$ cat config.mk
export PLATFORM = asap7
export DESIGN_NAME = control_unit_seq
export DESIGN_NICKNAME = d
export VERILOG_FILES = /design/src/rtl/control_unit_seq.sv
export SDC_FILE = /design/constraint.sdc
export NUM_CORES = 1
export LEC_CHECK = 0
export ABC_AREA = 1
export BUFFER_PORTS_ARGS = -buffer_cell BUFx3_ASAP7_75t_R
export CAP_MARGIN = 10
export CORE_ASPECT_RATIO = 0.75
export CORE_MARGIN = 1
export CORE_UTILIZATION = 49
export CORNER = WC
export CTS_CLUSTER_SIZE = 20
export DETAILED_ROUTE_END_ITERATION = 7
export GPL_ROUTABILITY_DRIVEN = 0
export HOLD_SLACK_MARGIN = 8.0
export PLACE_DENSITY = 0.89
export SYNTH_ARGS = -nofsm -noshare
export SYNTH_HDL_FRONTEND = slang
export SYNTH_SLANG_ARGS = --single-unit
export TNS_END_PERCENT = 50
$ cat constraint.sdc
# times in ps, capacitances in fF
create_clock -name clk -period 380 [get_ports clk]
set_clock_uncertainty 5 [all_clocks]
set_input_delay 57 -clock clk [delete_from_list [all_inputs] [get_ports clk]]
set_output_delay 57 -clock clk [all_outputs]
set_load 1 [all_outputs]
$ cat src/rtl/control_unit_seq.sv
// Sequential control unit for the microc datapath. Decode is combinational;
// an INIT/RUN/STEP/HALT machine gates every architectural write.
module control_unit_seq #(
  parameter int INIT_CYCLES = 1,
  parameter int CNT_W       = 16
) (
  input  logic             clk,
  input  logic             reset,
  input  logic [5:0]       Opcode,
  input  logic             z,
  input  logic             run_mode,
  input  logic             step,
  input  logic             resume,
  output logic             s_inc,
  output logic             s_inm,
  output logic             we3,
  output logic             wez,
  output logic [2:0]       Op,
  output logic             pc_we,
  output logic             halted,
  output logic             illegal,
  output logic [CNT_W-1:0] retired
);

  localparam int INIT_W = (INIT_CYCLES > 1) ? $clog2(INIT_CYCLES) : 1;
  localparam logic [INIT_W-1:0] INIT_LAST = INIT_W'(INIT_CYCLES - 1);

  typedef enum logic [1:0] {S_INIT, S_RUN, S_STEP, S_HALT} state_t;

  state_t            state;
  logic [INIT_W-1:0] init_cnt;
  logic              step_q;
  logic              step_rise;
  logic              exec;

  logic raw_s_inc;
  logic raw_we3;
  logic raw_wez;
  logic is_halt;
  logic raw_illegal;

  always_comb begin
    raw_s_inc   = 1'b1;
    s_inm       = 1'b0;
    raw_we3     = 1'b0;
    raw_wez     = 1'b0;
    Op          = 3'b000;
    is_halt     = 1'b0;
    raw_illegal = 1'b0;
    case (Opcode[5:4])
      2'b00: begin
        s_inm   = 1'b1;
        raw_we3 = 1'b1;
      end
      2'b01: begin
        if (!Opcode[3]) begin
          raw_we3 = 1'b1;
          raw_wez = 1'b1;
          Op      = Opcode[2:0];
        end else begin
          raw_illegal = 1'b1;
        end
      end
      2'b10: begin
        case (Opcode[3:0])
          4'h0:    raw_s_inc = 1'b0;
          4'h1:    raw_s_inc = ~z;
          4'h2:    raw_s_inc = z;
          default: raw_illegal = 1'b1;
        endcase
      end
      default: begin
        if (Opcode[3:0] == 4'hF) is_halt = 1'b1;
        else                     raw_illegal = 1'b1;
      end
    endcase
  end

  // Only one instruction executes per step request, however long step is held.
  always_comb begin
    step_rise = step & ~step_q;
    exec      = (state == S_RUN) | ((state == S_STEP) & step_rise);
    we3       = raw_we3 & exec;
    wez       = raw_wez & exec;
    pc_we     = (exec & ~is_halt) | ((state == S_HALT) & resume);
    s_inc     = (state == S_HALT) ? 1'b1 : raw_s_inc;
  end

  always_ff @(posedge clk or posedge reset) begin
    if (reset) begin
      state    <= S_INIT;
      init_cnt <= '0;
      step_q   <= 1'b0;
      retired  <= '0;
      illegal  <= 1'b0;
      halted   <= 1'b0;
    end else begin
      step_q <= step;
      if (exec) begin
        retired <= retired + CNT_W'(1);
        if (raw_illegal) illegal <= 1'b1;
      end
      case (state)
        S_INIT: begin
          if (init_cnt == INIT_LAST) state <= run_mode ? S_RUN : S_STEP;
          else                       init_cnt <= init_cnt + INIT_W'(1);
        end
        S_RUN: begin
          if (is_halt) begin
            state  <= S_HALT;
            halted <= 1'b1;
          end else if (!run_mode) begin
            state <= S_STEP;
          end
        end
        S_STEP: begin
          if (step_rise && is_halt) begin
            state  <= S_HALT;
            halted <= 1'b1;
          end else if (run_mode) begin
            state <= S_RUN;
          end
        end
        S_HALT: begin
          if (resume) begin
            halted <= 1'b0;
            state  <= run_mode ? S_RUN : S_STEP;
          end
        end
        default: state <= S_INIT;
      endcase
    end
  end

endmodule
[Yosys cells after proc, flatten, opt, wreduce, memory -nomap -nowiden]
Cells that the tools add are included.
Word-level totals
  register bits: 22
  input port bits: 12
  output and inout port bits: 26
  word-level logic and storage cells: 71
Operators by class
  $add $sub $neg: 2
  equal/unequal tests: 14
  multiplexer cells: 28
  bitwise operators: 11
  reduce and logical (&&, ||, !) cells: 10
Operator list (count)
  adder 16 x 1 -> 16 bit, second input constant: 1
  two-way mux 1 bit: 14
  two-way mux 2 bit: 7
  case mux 1 bit (3 select lines): 3
  case mux 2 bit (4 select lines): 1
  AND reduction 4 bit: 2
  AND 1 bit: 6
  == test 2 bit, second input constant: 3
  two-way mux 3 bit: 2
  != test 2 bit, second input constant: 3
  OR reduction 3 bit: 2
  == test 2 x 1 -> 1 bit, second input constant: 2
  == test 4 x 1 -> 1 bit, second input constant: 1
  == test 4 x 2 -> 1 bit, second input constant: 1
  == test 4 bit, second input constant: 1
  logical NOT 2 bit: 2
  logical NOT 4 bit: 1
  != test 3 x 2 -> 1 bit, second input constant: 1
  != test 3 bit, second input constant: 1
  NOT 1 bit: 3
  nonzero test 3 bit: 1
  != test 2 x 1 -> 1 bit, second input constant: 1
  OR 1 bit: 2
  case mux 1 bit (2 select lines): 1
  3 further kinds: 3

[Depth between registers and ports, before layout]
Gate-level depths: netlist of the first run.
  word-level depth: 6
  depth in mapped cells: 8

[Worst setup path after synthesis of the first run]
Ideal clock, no wire load.
  kind: reg2reg
  start: reg state[1]
  end: reg retired[15]
  library setup time: 37.5 ps
  arrival: 330.6 ps
  data required time: 337.5 ps
  path slack: 6.9 ps
  cell stages (with the launch flop): 8
  clock period less this slack: 373.1 ps
  cells stage by stage: DFFASRHQNx1 > INVx4 > NOR2x1 > AOI21x1 > BUFx12f > NOR3x2 > NAND3x2 > XOR2x1
On the way
  longest elaborated chain between the ends: 3
Ends and longest elaborated chain
  start, declared: line 30  | state_t state;
  start signal, assigned: line 105  | if (init_cnt == INIT_LAST) state <= run_mode ? S_RUN : S_STEP;
  start signal, assigned: line 127  | state <= run_mode ? S_RUN : S_STEP;
  == test 2 bit: line 82  | exec = (state == S_RUN) | ((state == S_STEP) & step_rise);
  AND 1 bit: line 82
  OR 1 bit (*): line 82
  end signal, assigned: line 100  | retired <= retired + CNT_W'(1);
  end, declared: line 22  | output logic [CNT_W-1:0] retired
Mark *: on every way between the ends. The rest lies on a longest branch, timed or not.
A chain may end at the register's enable or synchronous reset.

[Final worst setup path of the first run]
  start: reg state[1]
  end: out we3
On the way
  longest elaborated chain between the ends: 4
Ends and longest elaborated chain
  == test 2 bit: line 82
  AND 1 bit: line 82
  OR 1 bit (*): line 82
  AND 1 bit (*): line 83  | we3 = raw_we3 & exec;
  end, declared: line 16  | output logic we3,
Marked as above.

==> impl_metrics.tcl, run 1 <==
set metrics [dict create \
    status "finished with violations" \
    failed_checks "setup timing" \
    cts_buffers 3 \
    cts-root-buf "BUFx2" \
    ir_drop_mv 4.67 \
    p_leak_nw 315 \
    final_layout_size_suffix_gt1_frac 0.423 \
    core-area_sq_um 39.7 \
    min_period_ps 454 \
    final-setup-viol-count 13 \
    die_h_um 7.56 \
    chipWidth_um 9.41 \
    synth_comb_area_leader "simple AND/OR/NAND/NOR gates" \
    clock-sinks 21 \
    nets 240 \
    clockBufferDepth 2 \
    fin_setup_tns_ps -364 \
    power.density_mw_per_mm2 9090 \
    finalCritPeriodShare 1.19 \
    wl_m4_um 54 \
    wire_per_inst_um 1.38 \
    synth_compound_area_frac 0.124 \
    grt_max_degree 22 \
    r2r_cells 7 \
    path_common_cell "NOR2x2" \
    synth_fa_ha_area_frac 0 \
    dr.pass1.iters 2 \
    start_util 0.509 \
    cp_slowest_cell "DFFASRHQNx1" \
    wl_m3_um 166 \
    end_kind "output port" \
    avgSynthCellArea_sq_um 0.136 \
    wirelength_m2_um 139 \
    crit_chain "INVx4 -> NOR2x2 -> AOI21x1 -> BUFx6f -> NOR2x2 -> AO21x1 -> BUFx3" \
    drtIter0Drc 10 \
    synth_xor_area_frac 0.0729 \
    rsz0062_at_grt "yes" \
    grt_first_pass_wirelength_um 613 \
    final_core_utilization 0.698 \
    slowest_delay_ps 133 \
    critical_path_required_ps 318 \
    grt-ovfl-total 0 \
    drc 0 \
    r2r-end "retired[3]" \
    grt_usage 0.0661 \
    ys_types 30 \
    finalHoldViolCount 0 \
    yosysWarningCount 1 \
    power.total_mw 0.251 \
    vias 1478 \
    wirelength_um 368 \
    yosysSeqAreaShare 0.394 \
    fmax_mhz 2200 \
    crit_fanout 3 \
    tightest_slew_ps 143 \
    clk_pin_slew_worst_paths_ps 55 \
    slew_headroom 0.553 \
    crit_path_start "state[1]" \
    area_growth_syn_to_layout_pct 37.0 \
    clk_latency_ps 70 \
    slew_viol_final 0 \
    cp.arrival_ps 392 \
    n_antenna_cell 0 \
    hold_class "in2reg" \
    syn_area_sq_um 20.2 \
    cts_max_level 1 \
    maxCapViolations 0 \
    final_antenna_net_count 0 \
    rrSetupSlack_ps -28 \
    critPathLaunchType "flip-flop" \
    fin_ws_ps -73.6 \
    crit_path_end "we3" \
    synth_cells 148 \
    hpwlAfterDp_um 293 \
    fill_cells 195 \
    holdWs_ps 14.3 \
    dpl.cell_count 256 \
    fin_cells 267 \
    ys_ff_latch 21 \
    die-area_sq_um 71.1 \
    synth_simple_gate_area_frac 0.313 \
    reg2reg_from "state[0]" \
    rows 20 \
    ios 38 \
    cts_tree "done" \
    vias_per_cell 5.54 \
    grt_pass1_vias 1423 \
    io_buffers 37 \
    path_class "reg2out" \
]
## power by group
group / leakage [nW] / total [mW] / switching, mW / internal (mW)
clock network: 7.07 / 0.0308 / 0.0158 / 0.0150
registers: 50.7 / 0.0726 / 0.0121 / 0.0604
logic: 258 / 0.148 / 0.0722 / 0.0756
total: 315 / 0.251 / 0.100 / 0.151
## stage by stage
step                cell area (sq um)  setup WS, ps
floorplan                        21.1          6.93
global placement                 26.2          2.37
detailed placement               26.2         -2.38
CTS                              27.4         -79.8
global route                     27.7         -90.0
finish                           27.7         -73.6
## Yosys cell counts
| cell | instances | area (sq um) |
|---|---|---|
| AND2x2 | 12 | 1.05 |
| AND3x1 | 6 | 0.525 |
| AND4x1 | 2 | 0.204 |
| AO21x1 | 7 | 0.612 |
| AOI211x1 | 1 | 0.175 |
| AOI21x1 | 7 | 0.816 |
| BUFx12f | 1 | 0.262 |
| BUFx3 | 1 | 0.0875 |
| DFFASRHQNx1 | 21 | 7.96 |
| INVx1 | 29 | 1.27 |
| INVx2 | 2 | 0.117 |
| INVx3 | 1 | 0.0729 |
| INVx4 | 1 | 0.0875 |
| NAND2x1 | 5 | 0.437 |
| NAND2x2 | 1 | 0.146 |
| NAND3x1 | 3 | 0.481 |
| NAND3x2 | 2 | 0.583 |
| NOR2x1 | 21 | 1.84 |
| NOR2x2 | 2 | 0.292 |
| NOR3x1 | 1 | 0.160 |
| NOR3x2 | 1 | 0.292 |
| OA211x2 | 1 | 0.117 |
| OA21x2 | 2 | 0.204 |
| OAI21x1 | 5 | 0.583 |
| OR3x1 | 1 | 0.0875 |
| OR4x1 | 1 | 0.102 |
| OR5x1 | 1 | 0.117 |
| TIEHIx1 | 1 | 0.0437 |
| XOR2x1 | 2 | 0.350 |
| XOR2x2 | 7 | 1.12 |
## sequential cells by signal (all words and copies together) (netlist names)
signal   cells
retired     16
state        2
halted       1
illegal      1
step_q       1
## metal layers
| metal | share of wire | track usage |
|---|---|---|
| M2 | 0.38 | 0.148 |
| M3 | 0.45 | 0.126 |
| M6 | 0 | 0 |
| M4 | 0.15 | 0.0430 |
| M7 | 0 | 0 |
| M5 | 0.019 | 0.00788 |
## layout make-up
class	instances	area (sq um)	share of cell area
multi-input combinational	91	10.6	0.383
inverter	33	1.55	0.0558
timing repair buffer	57	5.06	0.183
tie	21	0.919	0.0332
clock buffer	4	0.423	0.0153
sequential	21	7.96	0.288
tap	40	1.17	0.0421
## cells in the final DEF, fill, tap and decap left out, types with 2 or more instances in the layout
cell	n
NOR2x1	19
AND4x1	2
AOI21x1	7
AO21x1	7
OAI21x1	5
XOR2x1	2
NOR3x2	2
NOR2x2	4
BUFx3	39
TIEHIx1	21
AND3x1	6
XOR2x2	7
OA21x2	2
NAND3x1	3
AND2x2	11
DFFASRHQNx1	21
BUFx2	18
BUFx6f	2
NAND2x1	5
NAND3x2	2
INVx1	29
INVx2	2
## cells by family (layout without fill, tap and decap cells)
family / Yosys count / after routing
DFF: 21 / 21
xor gates and xnor gates: 9 / 9
other: 1 / 21
buffers and inverters: 35 / 94
and+or+nand+nor: 59 / 59
AOI/OAI and AO/OA: 23 / 23
## worst min path at each step
stage	from	to	slack (ps)	depth (start not counted)
after floorplan	step	step_q	33	0
final	run_mode	state[1]	14	3
after global routing	run_mode	state[1]	9	3
after detailed placement	step	step_q	58	1
after global placement	step	step_q	58	1
after CTS	run_mode	state[1]	12	3
## critical path: cells and delay by family, from the launching register on
kind                   cells  cell delay, ps
buffers and inverters      3              88
flip-flops                 1             133
AND/OR/NAND/NOR            2              33
AO/OA/AOI/OAI              2              68
## what timing repair did
action                     CTS  global route
hold buffers                 2             0
hold endpoints to repair     1             0
resized for setup            7             2
setup endpoints to repair    7            17
pin swaps                    1             0
setup buffers                2             3
Note: power is estimated with default switching activity, not from simulation.
==> inputs of run 2 (changes only) <==
--- a/config.mk
+++ b/config.mk
@@ -10,13 +10,14 @@
 export CAP_MARGIN = 10
 export CORE_ASPECT_RATIO = 0.75
 export CORE_MARGIN = 1
-export CORE_UTILIZATION = 49
+export CORE_UTILIZATION = 54
 export CORNER = WC
 export CTS_CLUSTER_SIZE = 20
 export DETAILED_ROUTE_END_ITERATION = 7
 export GPL_ROUTABILITY_DRIVEN = 0
 export HOLD_SLACK_MARGIN = 8.0
-export PLACE_DENSITY = 0.89
+export PLACE_DENSITY = 0.92
+export SLEW_MARGIN = 0
 export SYNTH_ARGS = -nofsm -noshare
 export SYNTH_HDL_FRONTEND = slang
 export SYNTH_SLANG_ARGS = --single-unit
==> constraint.sdc (replaced) <==
# times in ps, capacitances in fF
create_clock -name clk -period 445 [get_ports clk]
set_clock_uncertainty 5 [all_clocks]
set_input_delay 66.75 -clock clk [delete_from_list [all_inputs] [get_ports clk]]
set_output_delay 66.75 -clock clk [all_outputs]
set_load 1 [all_outputs]
==> impl_metrics.tcl, run 2 (synthesis results as in run 1) <==
set metrics [dict create \
    cp_slowest_cell "DFFASRHQNx1" \
    r2r_cells 8 \
    path_buf_inv 3 \
    finalCritPeriodShare 1.05 \
    maxCapViolations 0 \
    fin_ws_ps -22.6 \
    largest_register "retired" \
    fin_cells 258 \
    holdWs_ps 26.7 \
    crit_chain "INVx4 -> NOR2x2 -> AOI21x1 -> BUFx3 -> NOR2x1 -> AO21x1 -> BUFx3" \
    ir_drop_mv 2.77 \
    hold_depth 3 \
    wirelength_um 377 \
    vias_per_cell 5.71 \
    crit_fanout 4 \
    slew_headroom 0.157 \
    die_h_um 7.30 \
    top_regs "retired: 16 flops, state: 2 flops" \
    cp.arrival_ps 396 \
    hold_class "in2reg" \
    ios 38 \
    failed_checks "setup timing" \
    stdcell_area_sq_um 26.6 \
    drtIter0Drc 12 \
    path_class "reg2out" \
    layout_commonest_cell "BUFx3" \
    end_kind "output port" \
    rsz0062_at_grt "yes" \
    layout_common_cells "BUFx3 (39), INVx1 (29), DFFASRHQNx1 (21), TIEHIx1 (21), NOR2x1 (20)" \
    core-area_sq_um 36.0 \
    nets 233 \
    vias 1474 \
    power.density_mw_per_mm2 7650 \
    final_layout_size_suffix_gt1_frac 0.395 \
    status "finished with violations" \
    finalHoldViolCount 0 \
    slew_viol_final 0 \
    largest_register_ffs 16 \
    cts_tree "done" \
    chipWidth_um 9.06 \
    crit_cells 7 \
    clk_latency_ps 69 \
    tightest_slew_ps 270 \
    drc 0 \
    clockBufferDepth 2 \
    path_common_cell "BUFx3" \
    final-setup-viol-count 3 \
    final_antenna_net_count 0 \
    n_antenna_cell 0 \
    min_period_ps 468 \
    grt_first_pass_wirelength_um 648 \
    place_area_sq_um 25.2 \
    p_leak_nw 295 \
    fmax_mhz 2140 \
    grt_usage 0.0786 \
    power.total_mw 0.204 \
    die-area_sq_um 66.1 \
    critPathLaunchType "flip-flop" \
    dpl_worst_slack_ps 27.5 \
    clock-sinks 21 \
    cts_max_level 1 \
    cts-root-buf "BUFx2" \
    io_buffers 37 \
    dpl.cell_count 243 \
    cts_buffers 3 \
    grt_pass1_vias 1392 \
    clk_pin_slew_worst_paths_ps 51 \
    dr.pass1.iters 2 \
    final_core_utilization 0.740 \
    hpwlAfterDp_um 308 \
    crit_family "flip-flops" \
    grt-ovfl-total 0 \
    wire_per_inst_um 1.46 \
    slowest_delay_ps 134 \
    grt_max_degree 22 \
    fin_setup_tns_ps -59.4 \
    area_growth_syn_to_layout_pct 31.9 \
    critical_path_required_ps 373 \
    start_util 0.561 \
    rows 19 \
]
[run 2: what timing repair did]
| item | CTS | global route |
|---|---|---|
| setup buffers | 7 | 2 |
| setup endpoints to repair | 3 | 4 |
| hold buffers | 1 | 1 |
| gates resized for setup | 3 | 2 |
| hold endpoints to repair | 1 | 1 |
| pin swaps | 0 | 1 |
[run 2: area by class of cell]
type | count | area [sq um]
clock buffers | 4 | 0.423
fillers | 176 | 9.37
inverters | 33 | 1.55
multi-input cells | 91 | 10.4
flip-flops and latches | 21 | 7.96
well taps | 38 | 1.11
tie cells | 21 | 0.919
repair buffers | 50 | 4.33
[run 2: power breakdown]
part           switching (mW)  internal (mW)
clock                  0.0133         0.0128
sequential             0.0114         0.0516
combinational          0.0576         0.0568
[run 2: final timing paths]
path,from,endpoint,slack [ps]
min in group asynchronous,reset,halted,48
worst min register to register,illegal,illegal,76
max in group asynchronous,reset,retired[3],328
worst max-delay path,state[1],we3,-23
worst min-delay path,run_mode,state[1],27
worst max register to register,state[0],retired[3],10
[run 2: worst reg2reg max path: stages (launching register included)]
cell and delay, ps:
DFFASRHQNx1 115, BUFx3 43, NOR2x2 19, AOI21x1 18, BUFx2 31, BUFx2 29, BUFx4f 37, OR4x1 63
XOR2x2 53
[run 2: layer usage]
metal | wire length [um] | track usage | share of wire
M7 | 0 | 0 | 0
M6 | 0 | 0 | 0
M5 | 24 | 0.0309 | 0.064
M4 | 37 | 0.0264 | 0.098
M3 | 179 | 0.152 | 0.47
M2 | 136 | 0.179 | 0.36
==> inputs of run 3 (changes only) <==
--- a/config.mk
+++ b/config.mk
@@ -17,7 +17,8 @@
 export GPL_ROUTABILITY_DRIVEN = 0
 export HOLD_SLACK_MARGIN = 8.0
 export PLACE_DENSITY = 0.92
-export SLEW_MARGIN = 0
+export REMOVE_ABC_BUFFERS = 1
+export SLEW_MARGIN = 20
 export SYNTH_ARGS = -nofsm -noshare
 export SYNTH_HDL_FRONTEND = slang
 export SYNTH_SLANG_ARGS = --single-unit
==> impl_metrics.tcl, run 3 (synthesis results as in run 1) <==
set metrics [dict create \
    status "finished with violations" \
    failed_checks "setup timing" \
    slew_viol_final 0 \
    ir_drop_mv 2.41 \
    end_kind "output port" \
    power.density_mw_per_mm2 7610 \
    clock_power_share 0.097 \
    fin_cells 259 \
    final-setup-viol-count 3 \
    clk_pin_slew_worst_paths_ps 53 \
    die-area_sq_um 66.1 \
    seqPwrFrac 0.310 \
    vias 1447 \
    layout_common_cells "BUFx3 (41), INVx1 (29), DFFASRHQNx1 (21), TIEHIx1 (21), NOR2x1 (19)" \
    finalHoldViolCount 0 \
    clock-sinks 21 \
    critPathLaunchType "flip-flop" \
    ios 38 \
    hpwlAfterDp_um 299 \
    final_antenna_net_count 0 \
    io_buffers 37 \
    finalCritPeriodShare 1.05 \
    dpl.cell_count 244 \
    switchingPower_mw 0.0831 \
    clockBufferDepth 2 \
    p_int_mw 0.120 \
    chipWidth_um 9.06 \
    clk_latency_ps 68 \
    area_growth_syn_to_layout_pct 32.2 \
    p_comb_frac 0.593 \
    largest_register_ffs 16 \
    grt-ovfl-total 0 \
    hold_class "in2reg" \
    wirelength_um 367 \
    largest_register "retired" \
    min_period_ps 466 \
    nets 234 \
    core-area_sq_um 36.0 \
    tightest_slew_ps 198 \
    crit_fanout 3 \
    grt_usage 0.0766 \
    drtIter0Drc 14 \
    wire_per_inst_um 1.42 \
    path_class "reg2out" \
    slowest_delay_ps 135 \
    rsz0062_at_grt "yes" \
    cts-root-buf "BUFx2" \
    switching_share 0.409 \
    p_leak_nw 292 \
    rrSetupSlack_ps 26 \
    layout_commonest_cell "BUFx3" \
    holdWs_ps 28.7 \
    drc 0 \
    top_regs "retired: 16 flops, state: 2 flops" \
    rows 19 \
    grt_max_degree 16 \
    fmax_mhz 2150 \
    power.total_mw 0.203 \
    vias_per_cell 5.59 \
    slew_headroom 0.382 \
    dr.pass1.iters 3 \
    final_layout_size_suffix_gt1_frac 0.403 \
    grt_first_pass_wirelength_um 628 \
    cts_tree "done" \
    crit_chain "INVx4 -> NOR2x2 -> AOI21x1 -> BUFx6f -> NOR2x1 -> AO21x1 -> BUFx3" \
    cts_buffers 3 \
    cp_slowest_cell "DFFASRHQNx1" \
    die_h_um 7.30 \
    crit_family "flip-flops" \
    maxCapViolations 0 \
    path_buf_inv 3 \
    fin_ws_ps -20.9 \
    critical_path_required_ps 373 \
    cts_max_level 1 \
    cp.arrival_ps 394 \
    grt_pass1_vias 1422 \
    n_antenna_cell 0 \
    start_util 0.561 \
]
-- run 3: changes by cell type in the layout (fill, tap and decap cells not counted) --
| cell | delta |
|---|---|
| BUFx3 | +2 |
| BUFx10 | -1 |
| BUFx4f | -1 |
| BUFx6f | +1 |
| NOR2x1 | -1 |
| NOR2x2 | +1 |
-- run 3: power by group through the flow --
stage | Sequential, mW | Clock (mW) | Combinational [mW]
final | 0.0630 | 0.0197 | 0.120
after global placement | 0.0653 | 0 | 0.101
after detailed placement | 0.0657 | 0 | 0.102
after floorplan | 0.0642 | 0 | 0.0739
after global routing | 0.0639 | 0.0213 | 0.127
after CTS | 0.0629 | 0.0198 | 0.116
-- run 3: layout make-up --
type | instances | area [sq um]
Multi-Input combinational cell | 91 | 10.4
Fill cell | 166 | 9.32
Sequential cell | 21 | 7.96
Timing Repair Buffer | 51 | 4.46
Inverter | 33 | 1.55
Tap cell | 38 | 1.11
Tie cell | 21 | 0.919
Clock buffer | 4 | 0.292
-- run 3: tightest hold or removal path: stages --
cell and delay, ps:
BUFx3 21, AND2x2 31, AOI21x1 15
-- run 3: worst paths after layout --
kind | start | endpoint | cells after the start
min in group asynchronous | reset | halted | 2
worst min-delay path | run_mode | state[1] | 3
worst max-delay path | state[1] | we3 | 7
max in group asynchronous | reset | retired[10] | 3
worst max register to register | state[1] | retired[15] | 8
worst min register to register | illegal | illegal | 1
-- run 3: repair_timing --
item                                    4_1_cts  5_1_grt
setup buffers                                 7        2
endpoints found under the setup margin        2        7
gates cloned                                  0        0
endpoints found under the hold margin         1        1
pin swaps                                     0        1
gates resized for setup                       1        4
hold buffers                                  1        1
-- run 3: through the flow --
step	cell area (sq um)	setup slack [ps]	setup TNS, ps	utilization
floorplan	20.7	-1.41	-1.41	-
global placement	25.4	33.7	0	0.704
detailed placement	25.4	26.6	0	0.704
CTS	26.4	-18.7	-36.5	0.732
global route	26.7	-34.8	-96.8	0.741
finish	26.7	-20.9	-56.2	0.741
-- run 3: metal layers --
| layer | share of wire | wire (um) | global-route usage | vias up |
|---|---|---|---|---|
| M1 | - | - | - | 575 |
| M2 | 0.36 | 133 | 0.174 | 765 |
| M3 | 0.50 | 185 | 0.151 | 74 |
| M4 | 0.076 | 28 | 0.0303 | 33 |
| M5 | 0.054 | 20 | 0.0213 | 0 |
| M6 | 0 | 0 | 0 | 0 |
| M7 | 0 | 0 | 0 | - |
